The PDK used here is IHP SG13G2 with a modified .lib file: the timing, capacitance and power values were changed, while the .lef, .gds and wire RC files are unchanged. All results below are for the modified .lib, and differ from what the original PDK gives.

**src/rtl/fetch_queue.sv**
```systemverilog
// Instruction fetch front end: issues PC reads to synchronous imem and buffers {instr, pc} for decode.
// Optional same-cycle bypass of returning data when the queue is empty: define FETCH_BYPASS_EN.
module fetch_queue #(
  parameter int DEPTH = 4,
  parameter int AW    = 16,
  parameter int IW    = 16
) (
  input  logic          clk,
  input  logic          rst,
  input  logic [AW-1:0] pc_in,
  input  logic          redirect,
  output logic          pc_stall,
  output logic          imem_en,
  output logic [AW-1:0] imem_addr,
  input  logic [IW-1:0] imem_data,
  output logic          instr_valid,
  input  logic          instr_ready,
  output logic [IW-1:0] instr_out,
  output logic [AW-1:0] instr_pc_out
);

  localparam int PW = (DEPTH > 1) ? $clog2(DEPTH) : 1;
  localparam int CW = $clog2(DEPTH + 1);
  localparam logic [CW:0] DEPTH_C = (CW + 1)'(DEPTH);

  logic [IW-1:0] store_instr [DEPTH];
  logic [AW-1:0] store_pc    [DEPTH];
  logic [PW-1:0] rd_ptr;
  logic [PW-1:0] wr_ptr;
  logic [CW-1:0] count;
  logic          req_v;
  logic [AW-1:0] req_pc;

  logic [CW:0]   credits;
  logic          issue_ok;
  logic          head_v;
  logic          push;
  logic          pop;

  // An in-flight read already owns a slot, so it is counted as a credit.
  assign credits   = {1'b0, count} + {{CW{1'b0}}, req_v};
  assign issue_ok  = (credits < DEPTH_C);
  assign pc_stall  = ~issue_ok;
  assign imem_en   = issue_ok & ~redirect;
  assign imem_addr = pc_in;
  assign head_v    = (count != {CW{1'b0}});
  assign pop       = head_v & instr_ready & ~redirect;

`ifdef FETCH_BYPASS_EN
  logic bypass;
  assign bypass = ~head_v & req_v & ~redirect;
  // A bypassed entry that decode takes immediately is never written.
  assign push   = req_v & ~redirect & ~(bypass & instr_ready);

  // Head selection: storage first, then returning data when empty.
  always_comb begin
    instr_valid  = head_v | bypass;
    instr_out    = {IW{1'b0}};
    instr_pc_out = {AW{1'b0}};
    if (head_v) begin
      instr_out    = store_instr[rd_ptr];
      instr_pc_out = store_pc[rd_ptr];
    end else if (bypass) begin
      instr_out    = imem_data;
      instr_pc_out = req_pc;
    end else begin
      instr_out    = {IW{1'b0}};
      instr_pc_out = {AW{1'b0}};
    end
  end
`else
  assign push = req_v & ~redirect;

  // Head selection from storage only; zero when empty.
  always_comb begin
    instr_valid  = head_v;
    instr_out    = {IW{1'b0}};
    instr_pc_out = {AW{1'b0}};
    if (head_v) begin
      instr_out    = store_instr[rd_ptr];
      instr_pc_out = store_pc[rd_ptr];
    end else begin
      instr_out    = {IW{1'b0}};
      instr_pc_out = {AW{1'b0}};
    end
  end
`endif

  // Control state: in-flight stage, pointers and occupancy.
  always_ff @(posedge clk) begin
    if (rst) begin
      count  <= {CW{1'b0}};
      rd_ptr <= {PW{1'b0}};
      wr_ptr <= {PW{1'b0}};
      req_v  <= 1'b0;
      req_pc <= {AW{1'b0}};
    end else if (redirect) begin
      count  <= {CW{1'b0}};
      rd_ptr <= {PW{1'b0}};
      wr_ptr <= {PW{1'b0}};
      req_v  <= 1'b0;
    end else begin
      req_v <= imem_en;
      if (imem_en) begin
        req_pc <= pc_in;
      end
      if (push) begin
        wr_ptr <= wr_ptr + PW'(1);
      end
      if (pop) begin
        rd_ptr <= rd_ptr + PW'(1);
      end
      case ({push, pop})
        2'b10:   count <= count + CW'(1);
        2'b01:   count <= count - CW'(1);
        default: count <= count;
      endcase
    end
  end

  // Entry storage; contents need no reset since count gates visibility.
  always_ff @(posedge clk) begin
    if (push & ~rst) begin
      store_instr[wr_ptr] <= imem_data;
      store_pc[wr_ptr]    <= req_pc;
    end
  end

endmodule

```
**config.mk**
```make
export PLATFORM = ihp-sg13g2
export DESIGN_NAME = fetch_queue
export DESIGN_NICKNAME = d
export VERILOG_FILES = /design/src/rtl/fetch_queue.sv
export SDC_FILE = /design/constraint.sdc
export NUM_CORES = 1
export LEC_CHECK = 0
export ABC_AREA = 1
export CORE_ASPECT_RATIO = 1.1
export CORE_MARGIN = 35
export CORE_UTILIZATION = 30
export DETAILED_ROUTE_END_ITERATION = 6
export DONT_BUFFER_PORTS = 1
export GPL_TIMING_DRIVEN = 1
export HOLD_SLACK_MARGIN = 0.12
export LIB_FILES = /design/modified/sg13g2_stdcell_typ_1p20V_25C.lib
export SKIP_CTS_REPAIR_TIMING = 1
export SLEW_MARGIN = 0
export SYNTH_ARGS = -nofsm -noshare
export SYNTH_HDL_FRONTEND = slang
export SYNTH_SLANG_ARGS = --single-unit
```
**constraint.sdc**
```tcl
create_clock -name clk -period 3.1 [get_ports clk]
set_input_delay 0.465 -clock clk [delete_from_list [all_inputs] [get_ports clk]]
set_output_delay 0.465 -clock clk [all_outputs]
set_load 0.01 [all_outputs]
```
**ihp-sg13g2_excerpts/config.mk**
```make
# Excerpt of ihp-sg13g2/config.mk
# A value set with ?= is a default, which the design's own settings replace.
export DONT_USE_CELLS += \
sg13g2_lgcp_1 \
sg13g2_sighold \
sg13g2_slgcp_1 \
sg13g2_dfrbp_2
export CORE_MARGIN ?= 17.5
export PLACE_DENSITY ?= 0.65
export MIN_ROUTING_LAYER    ?= Metal2
export MAX_ROUTING_LAYER    ?= Metal5
```
**ihp-sg13g2_excerpts/tech.lef**
```lef
# Excerpt of ihp-sg13g2/lef/sg13g2_tech.lef
LAYER Metal1
  TYPE ROUTING ;
  DIRECTION HORIZONTAL ;
  PITCH 0.42 ;
  WIDTH 0.16 ;
END Metal1
LAYER Metal2
  TYPE ROUTING ;
  DIRECTION VERTICAL ;
  PITCH 0.48 ;
  WIDTH 0.20 ;
END Metal2
LAYER Metal3
  TYPE ROUTING ;
  DIRECTION HORIZONTAL ;
  PITCH 0.42 ;
  WIDTH 0.20 ;
END Metal3
LAYER Metal4
  TYPE ROUTING ;
  DIRECTION VERTICAL ;
  PITCH 0.48 ;
  WIDTH 0.20 ;
END Metal4
LAYER Metal5
  TYPE ROUTING ;
  DIRECTION HORIZONTAL ;
  PITCH 0.42 ;
  WIDTH 0.20 ;
END Metal5
# Excerpt of ihp-sg13g2/lef/sg13g2_stdcell.lef
SITE CoreSite
  CLASS CORE ;
  SIZE 0.48 BY 3.78 ;
END CoreSite
```
**ihp-sg13g2_excerpts/setRC.tcl**
```tcl
# Excerpt of ihp-sg13g2/setRC.tcl
# kohm/um and pF/um, for estimates until the routed wires are extracted.
set_layer_rc -layer Metal2 -resistance 2.53519E-03 -capacitance 1.69121E-04
set_layer_rc -layer Metal3 -resistance 1.54329E-03 -capacitance 1.82832E-04
set_layer_rc -layer Metal4 -resistance 6.31424E-04 -capacitance 1.66454E-04
set_layer_rc -layer Metal5 -resistance 6.84051E-04 -capacitance 8.57431E-05
set_wire_rc -signal -resistance 2.07259E-03 -capacitance 1.73072E-04
set_wire_rc -clock -resistance 2.48603E-03 -capacitance 1.44812E-04
```
**ihp-sg13g2_excerpts/modified/cells.lib**
```liberty
/* modified .lib: these are not the original PDK's values */
/* Excerpt of the modified library that the flow read. It holds, for a selection of cell families,
   the type with the most instances after synthesis of run 1. It also covers part of the worst setup
   path after layout of run 1. Delay tables are given for some arcs of that path, cut to the rows
   and columns near its slews and loads. Of an arc's conditions, only those that set its delay on
   the path are kept. Further tables are examples, with their first few index points only.
   Everything else is left out. */
/* /design/modified/sg13g2_stdcell_typ_1p20V_25C.lib (modified) */
library (sg13g2_stdcell_typ_1p20V_25C) {
  delay_model : table_lookup;
  capacitive_load_unit (1,pf);
  leakage_power_unit : "1pW";
  time_unit : "1ns";
  voltage_unit : "1V";
  input_threshold_pct_fall : 50;
  input_threshold_pct_rise : 50;
  nom_voltage : 1.2;
  output_threshold_pct_fall : 50;
  output_threshold_pct_rise : 50;
  slew_lower_threshold_pct_fall : 20;
  slew_lower_threshold_pct_rise : 20;
  slew_upper_threshold_pct_fall : 80;
  slew_upper_threshold_pct_rise : 80;
  power_lut_template (POWER_7x7ds1) {
    variable_1 : input_transition_time;
    variable_2 : total_output_net_capacitance;
  }
  lu_table_template (TIMING_DELAY_7x7ds1) {
    variable_1 : input_net_transition;
    variable_2 : total_output_net_capacitance;
  }
  power_lut_template (passive_POWER_7x1ds1) {
    variable_1 : input_transition_time;
  }
  cell (sg13g2_a21oi_1) {
    area : 9.072;
    cell_leakage_power : 80.1339;
    pin (Y) {
      direction : "output";
      function : "!((A1*A2)+B1)";
      max_capacitance : 0.3;
      timing () {
        related_pin : "B1";
        timing_sense : negative_unate;
        timing_type : combinational;
        when : "(A1 * !A2)";
        cell_fall (TIMING_DELAY_7x7ds1) {
          index_1 ("0.0186, 0.0966, 0.174");
          index_2 ("0.001, 0.0234");
          values ( \
            "0.028049, 0.0936849", \
            "0.0555011, 0.151859", \
            "0.0701094, 0.195324" \
          );
        }
      }
    }
    pin (A1) {
      direction : "input";
      capacitance : 0.00352629;
      rise_capacitance : 0.00349353;
      fall_capacitance : 0.00355905;
    }
    pin (A2) {
      direction : "input";
      capacitance : 0.0035679;
      rise_capacitance : 0.00362211;
      fall_capacitance : 0.0035137;
    }
    pin (B1) {
      direction : "input";
      capacitance : 0.0033676;
      rise_capacitance : 0.0034501;
      fall_capacitance : 0.00328511;
    }
  }
  cell (sg13g2_and3_1) {
    area : 12.7008;
    cell_leakage_power : 64.5313;
    pin (X) {
      direction : "output";
      function : "(A*B*C)";
      max_capacitance : 0.3;
      timing () {
        related_pin : "A";
        timing_sense : positive_unate;
        timing_type : combinational;
        cell_rise (TIMING_DELAY_7x7ds1) {
          index_1 ("0.0186, 0.0966");
          index_2 ("0.001, 0.0234");
          values ( \
            "0.0728193, 0.134061", \
            "0.098577, 0.160233" \
          );
        }
      }
    }
    pin (A) {
      direction : "input";
      capacitance : 0.00355001;
      rise_capacitance : 0.00354004;
      fall_capacitance : 0.00355996;
    }
    pin (B) {
      direction : "input";
      capacitance : 0.00352017;
      rise_capacitance : 0.00357914;
      fall_capacitance : 0.00346121;
    }
    pin (C) {
      direction : "input";
      capacitance : 0.00353147;
      rise_capacitance : 0.00360725;
      fall_capacitance : 0.00345569;
    }
  }
  cell (sg13g2_buf_1) {
    area : 7.2576;
    cell_leakage_power : 73.9124;
    pin (X) {
      direction : "output";
      function : "A";
      max_capacitance : 0.3;
      timing () {
        related_pin : "A";
        timing_sense : positive_unate;
        timing_type : combinational;
        cell_rise (TIMING_DELAY_7x7ds1) {
          index_1 ("0.0186, 0.0966, 0.174, 0.3294, 0.6408");
          index_2 ("0.0234, 0.039, 0.0648, 0.108");
          values ( \
            "0.10609, 0.14618, 0.212353, 0.322891", \
            "0.13729, 0.177445, 0.243515, 0.354222", \
            "0.157117, 0.197196, 0.263377, 0.373936", \
            "0.186488, 0.226491, 0.292373, 0.402803", \
            "0.229087, 0.268748, 0.334546, 0.444565" \
          );
        }
      }
    }
    pin (A) {
      direction : "input";
      capacitance : 0.00228602;
      rise_capacitance : 0.00231566;
      fall_capacitance : 0.00225639;
    }
  }
  cell (sg13g2_dfrbpq_1) {
    area : 48.9888;
    cell_leakage_power : 387.992;
    pin (Q) {
      direction : "output";
      function : "IQ";
      max_capacitance : 0.3;
      timing () {
        related_pin : "CLK";
        timing_sense : non_unate;
        timing_type : rising_edge;
        cell_fall (TIMING_DELAY_7x7ds1) {
          index_1 ("0.0186, 0.0966");
          index_2 ("0.039, 0.0648, 0.108");
          values ( \
            "0.255918, 0.315902, 0.416276", \
            "0.295683, 0.355636, 0.455851" \
          );
        }
      }
    }
    pin (CLK) {
      direction : "input";
      capacitance : 0.00276968;
      rise_capacitance : 0.00296935;
      fall_capacitance : 0.00253673;
      internal_power () {
        rise_power (passive_POWER_7x1ds1) {
          index_1 ("0.0186, 0.0966");
          values ( \
            "0.0181168, 0.0174832" \
          );
        }
      }
    }
    pin (D) {
      direction : "input";
      capacitance : 0.00141962;
      rise_capacitance : 0.00140953;
      fall_capacitance : 0.00142972;
    }
    pin (RESET_B) {
      direction : "input";
      capacitance : 0.00508666;
      rise_capacitance : 0.00509659;
      fall_capacitance : 0.00507838;
    }
    ff (IQ,IQN) {
      clear : "RESET_B'";
      clocked_on : "CLK";
      next_state : "D";
    }
  }
  cell (sg13g2_inv_1) {
    area : 5.4432;
    cell_leakage_power : 35.2818;
    pin (Y) {
      direction : "output";
      function : "!(A)";
      max_capacitance : 0.3;
    }
    pin (A) {
      direction : "input";
      capacitance : 0.00312552;
      rise_capacitance : 0.00318193;
      fall_capacitance : 0.00306912;
    }
  }
  cell (sg13g2_inv_2) {
    area : 7.2576;
    pin (Y) {
      direction : "output";
      function : "!(A)";
      max_capacitance : 0.6;
      timing () {
        related_pin : "A";
        timing_sense : negative_unate;
        timing_type : combinational;
        cell_rise (TIMING_DELAY_7x7ds1) {
          index_1 ("0.174, 0.3294, 0.6408, 1.263");
          index_2 ("0.001, 0.0468");
          values ( \
            "0.06075, 0.235354", \
            "0.0741972, 0.311768", \
            "0.0893219, 0.421975", \
            "0.104011, 0.564439" \
          );
        }
      }
    }
    pin (A) {
      direction : "input";
      capacitance : 0.00618562;
      rise_capacitance : 0.00629628;
      fall_capacitance : 0.00607495;
    }
  }
  cell (sg13g2_inv_8) {
    area : 18.144;
    pin (Y) {
      direction : "output";
      function : "!(A)";
      max_capacitance : 2.4;
      timing () {
        related_pin : "A";
        timing_sense : negative_unate;
        timing_type : combinational;
        cell_rise (TIMING_DELAY_7x7ds1) {
          index_1 ("0.0966, 0.174");
          index_2 ("0.001, 0.1872");
          values ( \
            "0.0441729, 0.186712", \
            "0.0538069, 0.236175" \
          );
        }
      }
    }
    pin (A) {
      direction : "input";
      capacitance : 0.0244713;
      rise_capacitance : 0.0249088;
      fall_capacitance : 0.0240337;
    }
  }
  cell (sg13g2_nand2_1) {
    area : 7.2576;
    cell_leakage_power : 43.8726;
    pin (Y) {
      direction : "output";
      function : "!(A*B)";
      max_capacitance : 0.3;
      internal_power () {
        related_pin : "B";
        rise_power (POWER_7x7ds1) {
          index_1 ("0.0186, 0.0966, 0.174");
          index_2 ("0.001, 0.0234, 0.039");
          values ( \
            "0.00224424, 0.00241398, 0.00238558", \
            "0.00206872, 0.00225736, 0.00226334", \
            "0.00220257, 0.00218641, 0.00222911" \
          );
        }
      }
    }
    pin (A) {
      direction : "input";
      capacitance : 0.00435775;
      rise_capacitance : 0.00442074;
      fall_capacitance : 0.00429477;
    }
    pin (B) {
      direction : "input";
      capacitance : 0.00449696;
      rise_capacitance : 0.00467501;
      fall_capacitance : 0.0043189;
    }
  }
  cell (sg13g2_nand3_1) {
    area : 9.072;
    pin (Y) {
      direction : "output";
      function : "!(A*B*C)";
      max_capacitance : 0.3;
      timing () {
        related_pin : "B";
        timing_sense : negative_unate;
        timing_type : combinational;
        cell_fall (TIMING_DELAY_7x7ds1) {
          index_1 ("0.0186, 0.0966");
          index_2 ("0.039, 0.0648, 0.108");
          values ( \
            "0.25348, 0.391868, 0.623171", \
            "0.284882, 0.423433, 0.655195" \
          );
        }
      }
    }
    pin (A) {
      direction : "input";
      capacitance : 0.00434845;
      rise_capacitance : 0.00440277;
      fall_capacitance : 0.00429414;
    }
    pin (B) {
      direction : "input";
      capacitance : 0.00454433;
      rise_capacitance : 0.00470351;
      fall_capacitance : 0.00438515;
    }
    pin (C) {
      direction : "input";
      capacitance : 0.00449855;
      rise_capacitance : 0.00468138;
      fall_capacitance : 0.00431572;
    }
  }
  cell (sg13g2_nor2_1) {
    area : 7.2576;
    cell_leakage_power : 48.0956;
    pin (Y) {
      direction : "output";
      function : "!(A+B)";
      max_capacitance : 0.3;
      timing () {
        related_pin : "A";
        timing_sense : negative_unate;
        timing_type : combinational;
        cell_rise (TIMING_DELAY_7x7ds1) {
          index_1 ("0.0186, 0.0966, 0.174");
          index_2 ("0.001, 0.0234");
          values ( \
            "0.059566, 0.245542", \
            "0.0931671, 0.289737", \
            "0.111425, 0.328298" \
          );
        }
      }
    }
    pin (A) {
      direction : "input";
      capacitance : 0.00328393;
      rise_capacitance : 0.00325315;
      fall_capacitance : 0.00331471;
    }
    pin (B) {
      direction : "input";
      capacitance : 0.00315258;
      rise_capacitance : 0.00323219;
      fall_capacitance : 0.00307297;
    }
  }
  cell (sg13g2_o21ai_1) {
    area : 9.072;
    cell_leakage_power : 75.984;
    pin (Y) {
      direction : "output";
      function : "!((A1+A2)*B1)";
      max_capacitance : 0.3;
      timing () {
        related_pin : "A1";
        timing_sense : negative_unate;
        timing_type : combinational;
        cell_rise (TIMING_DELAY_7x7ds1) {
          index_1 ("0.0186, 0.0966, 0.174");
          index_2 ("0.001, 0.0234, 0.039");
          values ( \
            "0.0541416, 0.181138, 0.268097", \
            "0.0772321, 0.207386, 0.294574", \
            "0.092246, 0.22985, 0.317357" \
          );
        }
      }
      internal_power () {
        related_pin : "B1";
        rise_power (POWER_7x7ds1) {
          index_1 ("0.0186, 0.0966");
          index_2 ("0.001, 0.0234, 0.039");
          values ( \
            "0.00172614, 0.00224959, 0.00224182", \
            "0.00156982, 0.00200902, 0.00204874" \
          );
        }
      }
    }
    pin (A1) {
      direction : "input";
      capacitance : 0.00397843;
      rise_capacitance : 0.00408773;
      fall_capacitance : 0.00386913;
    }
    pin (A2) {
      direction : "input";
      capacitance : 0.00394191;
      rise_capacitance : 0.0041625;
      fall_capacitance : 0.00372132;
    }
    pin (B1) {
      direction : "input";
      capacitance : 0.00378736;
      rise_capacitance : 0.00389355;
      fall_capacitance : 0.00368118;
    }
  }
  cell (sg13g2_tiehi) {
    area : 7.2576;
    cell_leakage_power : 27.2911;
    pin (L_HI) {
      direction : "output";
      function : "1";
    }
  }
  cell (sg13g2_xnor2_1) {
    area : 14.5152;
    cell_leakage_power : 118.808;
    pin (Y) {
      direction : "output";
      function : "!(A^B)";
      max_capacitance : 0.3;
      timing () {
        related_pin : "A";
        timing_sense : non_unate;
        timing_type : combinational;
        cell_rise (TIMING_DELAY_7x7ds1) {
          index_1 ("0.0186, 0.0966, 0.174");
          index_2 ("0.001, 0.0234, 0.039");
          values ( \
            "0.0582038, 0.199464, 0.295691", \
            "0.0876734, 0.233884, 0.330501", \
            "0.105981, 0.263613, 0.361064" \
          );
        }
      }
    }
    pin (A) {
      direction : "input";
      capacitance : 0.00562179;
      rise_capacitance : 0.00565498;
      fall_capacitance : 0.0055886;
    }
    pin (B) {
      direction : "input";
      capacitance : 0.00508831;
      rise_capacitance : 0.00510961;
      fall_capacitance : 0.00506701;
    }
  }
}
```
# results with the modified .lib
======== Cells and area after synthesis of run 1, for the excerpt's cell types ========
cells by type
  cell type         number  area of all instances (µm²)
  o21ai_1           211     1,914.2
  dfrbpq_1          154     7,544.3
  nand2_1           139     1,008.8
  inv_1             71      386.5
  a21oi_1           49      444.5
  nand3_1           42      381.0
  buf_1             33      239.5
  nor2_1            7       50.8
  inv_8             3       54.4
  and3_1            3       38.1
  inv_2             2       14.5
  xnor2_1           1       14.5
  tiehi             1       7.3
  other types (11)  115     1,478.7
  total             831     13,577.2

======== Slew, load and delay along the final worst setup path of run 1 ========
Loads are pin plus wire capacitance. Wire resistance can move a delay away from a plain table lookup.
launch
  path kind ............................... reg-to-output
  launch clock arrival .................... 0.3285 ns
arcs
  cell type  pins      edges         input wire delay (ns)  input slew (ns)  load capacitance (pF)  arc delay (ns)
  dfrbpq_1   CLK to Q  rise to fall  0.0000                 0.0243           0.0445                 0.2714
  inv_8      A to Y    fall to rise  0.0005                 0.1482           0.0235                 0.0710
  nand3_1    B to Y    rise to fall  0.0002                 0.0579           0.0464                 0.3088
  inv_2      A to Y    fall to rise  0.0006                 0.3533           0.0214                 0.1842
  buf_1      A to X    rise to rise  0.0004                 0.1575           0.0693                 0.2689
  buf_1      A to X    rise to rise  0.0030                 0.2633           0.0444                 0.2270
  a21oi_1    B1 to Y   rise to fall  0.0015                 0.1715           0.0205                 0.1775
end of the path
  arrival ................................. 1.8438 ns
  data required time ...................... 2.6350 ns
  setup slack ............................. 0.7912 ns

# results with the modified .lib
==> results_dict.tcl, run 1 <==
set metrics [dict create \
    status "finished with violations" \
    violations "max-fanout violations" \
    setup-tns-final_ps 0 \
    syn_to_final_growth_pct 16.4 \
    grt_first_pass_wirelength_um 40500 \
    ys_seq_area_share_pct 55.6 \
    pwr_density_cell_nw_per_um2 446 \
    drv_slew 0 \
    nNetsFinal 1078 \
    ir_worst_vdd_mv 14.0 \
    cts-htree-levels 5 \
    synth_largest_area_cell "dfrbpq_1" \
    drc 0 \
    finalCritPeriodShare_pct 74.5 \
    cp-end-kind "output pin" \
    crit_type "reg2out" \
    grt_max_degree 17 \
    cp_slowest_cell "nand3_1" \
    wl_per_cell_um 25.4 \
    numCtsBuffers 49 \
    ys_ff_latch 154 \
    crit_arrival_ps 1840 \
    ant_nets 0 \
    finalSetupViolCount 0 \
    grt_overflow 0 \
    chipHeight_um 293 \
    synth_cell_types 24 \
    leakagePower_nw 913 \
    worst_slew_pin_slew_ps 440 \
    max_stage_delay_ps 310 \
    gp_congestion 0.496 \
    cpMostUsedCell "buf_1" \
    track_usage_pct 4.43 \
    cp_top_family "buffers and inverters" \
    postLayoutSetupSlackWorst_ps 791 \
    rows 58 \
    slew_headroom_pct 82.5 \
    hold_viol 0 \
    grt_pass1_vias 5906 \
    synthTopCellsByArea "dfrbpq_1 (56%), o21ai_1 (14%), nand2_1 (7.4%), buf_8 (4.7%), nand2b_1 (4.3%)" \
    die-area_um2 80000 \
    hpwlAfterDp_um 20600 \
    drv_cap 0 \
    pre_cts_ws_ps 1050 \
    cts_buffer_depth 3 \
    critPathLaunchType "flip-flop" \
    crit_required_ps 2630 \
    fin_worst_skew_ps 14.1 \
    antenna_found_initial 0 \
    clkLatencyLatePin_ps 340 \
    start_util_pct 30.6 \
    synth_top_area_share_pct 55.6 \
    crit_fanout 8 \
    port_buffers 0 \
    drtIter0Drc 260 \
    period_needed_ps 2310 \
    path_buf_inv 4 \
    cts_num_sinks 154 \
    ioPinCount 87 \
    syn_area_per_cell_um2 16.3 \
    netlist_area_um2 13600 \
    synthCells 831 \
    rsz0062_at_grt "no" \
    drive_gt1_share_pct 5.93 \
    drv_fanout 1 \
    tapCellCount 0 \
    die_x_um 273 \
    path_cells "inv_8 -> nand3_1 -> inv_2 -> buf_1 -> buf_1 -> a21oi_1" \
    power_mw 7.04 \
    clk_pin_slew_ps 20 \
    fmax_ghz 0.433 \
    worst_hold_path_type "in2reg" \
    vias_per_cell 5.49 \
    yosysWarnings 1 \
    fill_cells 2882 \
    cts-root-buf "buf_8" \
    cts_tree "done" \
    dr.pass1.iters 4 \
    routed_wl_um 26600 \
    core_area_um2 44400 \
    vias 5745 \
    n_antenna_cell 0 \
]
[area by class of cell]
cell class	instances	area, um^2	area share, %
Clock buffer	49	1500	9.52
Clock inverter	6	32.7	0.207
Inverter	77	466	2.95
Multi-Input combinational cell	526	4540	28.8
Sequential cell	154	7540	47.8
Tie cell	154	1120	7.07
Timing Repair Buffer	80	590	3.73
[through the flow]
step	std cells	util (%)	hold WS [ps]	instance area (um^2)
after floorplan	984	-	274	14700
after detailed placement	991	32.1	287	14300
after global placement	991	32.1	284	14300
after CTS	1046	35.6	246	15800
after global routing	1046	35.6	218	15800
final	1046	35.6	262	15800
[worst paths after layout]
kind,startpoint,to,slack [ps],cells past startpoint
min,pc_in[5],req_pc[5],260,2
max,count[0],instr_out[0],790,6
max reg2reg,req_v,store_pc[3][8],1430,7
min reg2reg,store_instr[3][3],store_instr[3][3],290,2
[Yosys cell counts]
master    instances
buf_8            27
xnor2_1           1
inv_1            71
nand2b_2          1
buf_1            33
nor2_2            2
nand2_2           1
nor2_1            7
buf_2             9
buf_4             4
nor3_2            1
and2_1            3
inv_4             1
nand3_1          42
tiehi             1
inv_8             3
o21ai_1         211
nand2_1         139
a21oi_1          49
and3_1            3
inv_2             2
nand2b_1         65
dfrbpq_1        154
nand4_1           1
[cells by family (layout without fill, tap and decap cells)]
group / count (synthesis) / after routing / share of synthesized area [%]
buffers and inverters: 150 / 212 / 10.9
other: 1 / 154 / 0.0535
XOR/XNOR: 1 / 1 / 0.107
AO/OA/AOI/OAI: 260 / 260 / 17.4
AND/OR/NAND/NOR: 265 / 265 / 16.0
flip-flops: 154 / 154 / 55.6
[power by group]
group / switching (mW) / total (mW) / internal, mW
sequential: 0.0465 / 4.73 / 4.68
combinational: 0.148 / 0.243 / 0.0953
clock: 0.687 / 2.07 / 1.38
[metal layers]
| layer | track usage [%] | share of wire [%] | wire length [um] | up-vias |
|---|---|---|---|---|
| Metal5 | 0 | 0 | 0 | - |
| Metal4 | 0 | 1.5 | 386 | 0 |
| Metal1 | - | - | - | 3102 |
| Metal3 | 7.40 | 45 | 12000 | 66 |
| Metal2 | 10.6 | 53 | 14200 | 2577 |
[sequential cells by signal, indices dropped and copies added (netlist names), named ones only]
signal	count
req_pc	16
store_instr	64
req_v	1
wr_ptr	2
store_pc	64
rd_ptr	2
count	3
[layout by cell type (no fill, tap or decap)]
cell,netlist,routed
tiehi,1,154
nor2_2,2,2
nor3_2,1,1
inv_4,1,1
nand4_1,1,1
and2_1,3,3
o21ai_1,211,211
nand3_1,42,42
buf_16,0,16
nand2_2,1,1
inv_2,2,2
nand2b_2,1,1
inv_8,3,3
nand2b_1,65,65
buf_8,27,33
buf_2,9,1
buf_1,33,78
a21oi_1,49,49
nand2_1,139,139
and3_1,3,3
xnor2_1,1,1
inv_1,71,77
dfrbpq_1,154,154
nor2_1,7,7
buf_4,4,1
Power figures use the tool's default switching activity.
==> run 2: changes to the inputs <==
--- a/config.mk
+++ b/config.mk
@@ -5,7 +5,7 @@
 export SDC_FILE = /design/constraint.sdc
 export NUM_CORES = 1
 export LEC_CHECK = 0
-export ABC_AREA = 1
+export ABC_AREA = 0
 export CORE_ASPECT_RATIO = 1.1
 export CORE_MARGIN = 35
 export CORE_UTILIZATION = 30
==> constraint.sdc (replaced) <==
create_clock -name clk -period 2 [get_ports clk]
set_input_delay 0.3 -clock clk [delete_from_list [all_inputs] [get_ports clk]]
set_output_delay 0.3 -clock clk [all_outputs]
set_load 0.01 [all_outputs]
# results with the modified .lib
==> results_dict.tcl, run 2 <==
set metrics [dict create \
    ys_seq_area_share_pct 57.7 \
    ys_ff_latch 154 \
    regArea_um2 7540 \
    setup-tns-final_ps 0 \
    grt_overflow 0 \
    leakagePower_nw 883 \
    synth_top_area_share_pct 57.7 \
    worst_hold_path_type "in2reg" \
    wl_metal3_um 11000 \
    synthTopCellsByArea "dfrbpq_1 (58%), mux2_1 (18%), mux4_1 (9.3%), and2_1 (2.2%), buf_4 (1.7%)" \
    slew_headroom_pct 84.9 \
    synthCells 506 \
    drt-metal2-wl_um 12800 \
    die_x_um 269 \
    drc 0 \
    cts-root-buf "buf_8" \
    synth_common_cells "dfrbpq_1 (154), mux2_1 (128), and2_1 (32), mux4_1 (32), buf_1 (26)" \
    netlist_area_um2 13100 \
    drv_cap 0 \
    rsz0062_at_grt "no" \
    chipHeight_um 289 \
    synth_flop_cell "dfrbpq_1" \
    vias 4249 \
    period_needed_ps 1820 \
    grt_max_degree 19 \
    grt_pass1_vias 4567 \
    die-area_um2 77700 \
    gp_congestion 0.487 \
    core_area_um2 42800 \
    hpwlAfterDp_um 17500 \
    fin_cells 743 \
    yosysWarnings 1 \
    status "finished with violations" \
    tapCellCount 0 \
    dr.pass1.iters 4 \
    antenna_found_initial 0 \
    finalSetupViolCount 0 \
    grt_first_pass_wirelength_um 34500 \
    nNetsFinal 775 \
    drive_gt1_share_pct 9.56 \
    cp_slowest_cell "dlygate4sd3_1" \
    rows 57 \
    cts_buffer_depth 3 \
    violations "max-fanout violations" \
    cp-end-kind "flip-flop" \
    drv_slew 0 \
    vias_per_cell 5.72 \
    synth_cell_types 33 \
    multiInputGateArea_um2 4750 \
    syn_to_final_growth_pct 22.5 \
    port_buffers 0 \
    hold_viol 0 \
    drtIter0Drc 167 \
    synth.most_common_cell "dfrbpq_1" \
    wl_per_cell_um 32.3 \
    ir_worst_vdd_mv 6.04 \
    crit_fanout 15 \
    n_antenna_cell 0 \
    critPathLaunchType "input pin" \
    finalCritPeriodShare_pct 91.2 \
    fmax_ghz 0.548 \
    mostFrequentLayoutCells "dfrbpq_1 (154), tiehi (154), mux2_1 (128), dlygate4sd3_1 (36), buf_1 (35)" \
    syn_area_per_cell_um2 25.8 \
    highest_layer "Metal4" \
    track_usage_pct 3.97 \
    ant_nets 0 \
    crit_arrival_ps 2030 \
    fill_cells 2566 \
    clkLatencyLatePin_ps 340 \
    crit_required_ps 2210 \
    start_util_pct 30.5 \
    max_stage_delay_ps 530 \
    place_inst 652 \
    cts-htree-levels 5 \
    drv_fanout 2 \
    worst_slew_pin_slew_ps 378 \
    routed_wl_um 24000 \
    reg_top3 "store_instr x64, store_pc x64, req_pc x16" \
    wl_metal4_um 152 \
    numCtsBuffers 49 \
    path_cells "dlygate4sd3_1 -> nor2_2 -> nand4_1 -> buf_4 -> buf_1 -> mux2_1" \
    clk_pin_slew_ps 20 \
    power_mw 11.0 \
    cts_num_sinks 154 \
    synth_largest_area_cell "dfrbpq_1" \
    crit_type "in2reg" \
    fin_worst_skew_ps 16.2 \
    cts_tree "done" \
    ioPinCount 87 \
    pwr_density_cell_nw_per_um2 686 \
]
run 2: final timing paths:
kind / startpoint / to / slack [ps] / cells after the start
worst max-delay path: rst / store_pc[3][9] / 180 / 6
worst min-delay path: imem_data[11] / store_instr[3][11] / 130 / 1
worst max register to register: req_v / req_pc[13] / 510 / 6
worst min register to register: rd_ptr[1] / rd_ptr[1] / 350 / 2
run 2: final cells by class:
class | instances | area share [%]
tie cells | 154 | 6.98
flip-flops and latches | 154 | 47.1
multi-input cells | 286 | 29.7
inverters | 7 | 0.272
repair buffers | 87 | 6.37
clock buffers | 49 | 9.39
clock inverters | 6 | 0.204
run 2: cells by family (layout without fill, tap and decap cells):
logic type      Yosys count  after routing  synth area share (%)
mux                     160            160                  27.1
flops                   154            154                  57.7
simple gates             81             81                  5.90
buf+inv                  65            149                  5.90
compound gates           42             42                  3.00
xor+xnor                  3              3                 0.333
other cells               1            154                0.0555
run 2: through the flow:
step	hold slack [ps]	util (%)	cell area, um^2	setup slack (ps)
CTS	14.7	36.0	15400	160
detailed placement	339	32.4	13900	452
finish	125	37.4	16000	175
global route	120	37.4	16000	12.2
floorplan	307	-	14200	747
global placement	336	32.4	13900	459
run 2: worst max-delay path, delay by kind of cell:
family	cells	cell delay [ps]
buf+inv	3	870
mux	1	210
simple gates	2	650
run 2: routing by layer:
layer   global-route usage [%]  up-vias
Metal3                    6.84       43
Metal1                       -     2282
Metal2                    9.26     1924
Metal4                  0.0108        0
Metal5                       0        -
run 2: report_power, final:
part	total (mW)	switching, mW	internal (mW)
combinational	0.402	0.162	0.241
sequential	7.37	0.0882	7.28
clock	3.21	1.06	2.14
==> run 3: changes to the inputs <==
--- a/config.mk
+++ b/config.mk
@@ -14,6 +14,7 @@
 export GPL_TIMING_DRIVEN = 1
 export HOLD_SLACK_MARGIN = 0.12
 export LIB_FILES = /design/modified/sg13g2_stdcell_typ_1p20V_25C.lib
+export PLACE_DENSITY = 0.51
 export SKIP_CTS_REPAIR_TIMING = 1
 export SLEW_MARGIN = 0
 export SYNTH_ARGS = -nofsm -noshare
==> constraint.sdc (replaced) <==
create_clock -name clk -period 2.2 [get_ports clk]
set_input_delay 0.33 -clock clk [delete_from_list [all_inputs] [get_ports clk]]
set_output_delay 0.33 -clock clk [all_outputs]
set_load 0.01 [all_outputs]
# results with the modified .lib
==> results_dict.tcl, run 3 (synthesis results as in run 2) <==
set metrics [dict create \
    crit_type "reg2out" \
    routed_wl_um 25500 \
    dr.pass1.iters 4 \
    hpwlAfterDp_um 19400 \
    grt_first_pass_wirelength_um 37200 \
    finalCritPeriodShare_pct 88.2 \
    crit_arrival_ps 1610 \
    cts_num_sinks 154 \
    worst_slew_pin_slew_ps 424 \
    rows 57 \
    port_buffers 0 \
    cts_tree "done" \
    grt_max_degree 19 \
    track_usage_pct 4.31 \
    drv_cap 0 \
    core_area_um2 42800 \
    cts-root-buf "buf_8" \
    gp_congestion 0.493 \
    worst_hold_path_type "in2reg" \
    syn_to_final_growth_pct 20.0 \
    wl_per_cell_um 35.1 \
    wl_metal4_um 184 \
    place_inst 653 \
    chipHeight_um 289 \
    violations "max-fanout violations" \
    mostFrequentLayoutCells "dfrbpq_1 (154), tiehi (154), mux2_1 (128), buf_1 (38), buf_8 (33)" \
    fin_cells 725 \
    period_needed_ps 1940 \
    crit_fanout 8 \
    cp-end-kind "output pin" \
    drv_slew 0 \
    hold_viol 0 \
    cts_buffer_depth 3 \
    placed_area_um2 13900 \
    slew_headroom_pct 83.1 \
    die_x_um 269 \
    drv_fanout 2 \
    drc 0 \
    vias_per_cell 5.74 \
    power_mw 9.95 \
    critPathLaunchType "flip-flop" \
    ant_nets 0 \
    setup-tns-final_ps 0 \
    numCtsBuffers 49 \
    drtIter0Drc 104 \
    grt_pass1_vias 4700 \
    drt-metal2-wl_um 13400 \
    finalSetupViolCount 0 \
    cts-htree-levels 5 \
    pwr_density_cell_nw_per_um2 634 \
    status "finished with violations" \
    n_antenna_cell 0 \
    wl_metal3_um 11900 \
    clk_pin_slew_ps 20 \
    drive_gt1_share_pct 9.52 \
    crit_required_ps 1870 \
    nNetsFinal 757 \
    rsz0062_at_grt "no" \
    tapCellCount 0 \
    fmax_ghz 0.515 \
    grt_overflow 0 \
    die-area_um2 77700 \
    start_util_pct 30.5 \
    ir_worst_vdd_mv 10.5 \
    leakagePower_nw 887 \
    clkLatencyLatePin_ps 330 \
    ioPinCount 87 \
    highest_layer "Metal4" \
    reg_top3 "store_instr x64, store_pc x64, req_pc x16" \
    stdcell_area_um2 15700 \
    antenna_found_initial 0 \
    vias 4164 \
    fin_worst_skew_ps 4.20 \
]
[run 3: cell types whose count changed in the layout (fill, tap and decap cells not counted)]
cell,before,now
dlygate4sd3_1,36,17
buf_4,6,2
buf_1,35,38
buf_2,10,12
[run 3: cell type report]
type | instances | area [um^2]
Clock buffer | 49 | 1500
Clock inverter | 6 | 32.7
Fill cell | 2604 | 27100
Inverter | 7 | 43.5
Timing Repair Buffer | 69 | 691
Multi-Input combinational cell | 286 | 4750
Tie cell | 154 | 1120
Sequential cell | 154 | 7540
[run 3: path summary, 6_finish.rpt]
check                 end  cells past startpoint  slack (ps)       from
max          instr_out[8]                      5         260   count[1]
min            req_pc[15]                      2         140  pc_in[15]
max reg2reg     req_pc[8]                      7         590   count[0]
min reg2reg     flip-flop                      2         360  rd_ptr[1]
[run 3: report_power, final]
group	switching (mW)	total [mW]	internal, mW
Sequential	0.0841	6.70	6.62
Combinational	0.135	0.337	0.202
Clock	0.963	2.91	1.95
Total	1.18	9.95	8.76
[run 3: layer usage]
metal,vias to the layer above,track usage (%)
Metal1,2246,-
Metal5,-,0
Metal2,1891,10.2
Metal4,0,0
Metal3,27,7.34
[run 3: critical path, stage by stage, from the launching register on]
cell      delay, ps
dfrbpq_1        270
nor3_2          360
inv_4           180
buf_1           150
buf_1           190
and2_1          120
[run 3: per-stage QoR]
stage | setup WS [ps] | util (%) | hold WS [ps]
2_1_floorplan | 917 | - | 307
3_3_place_gp | 578 | 32.4 | 347
3_5_place_dp | 592 | 32.4 | 361
4_1_cts | 218 | 36.0 | 48.1
5_1_grt | 114 | 36.6 | 120
6_report | 259 | 36.6 | 136
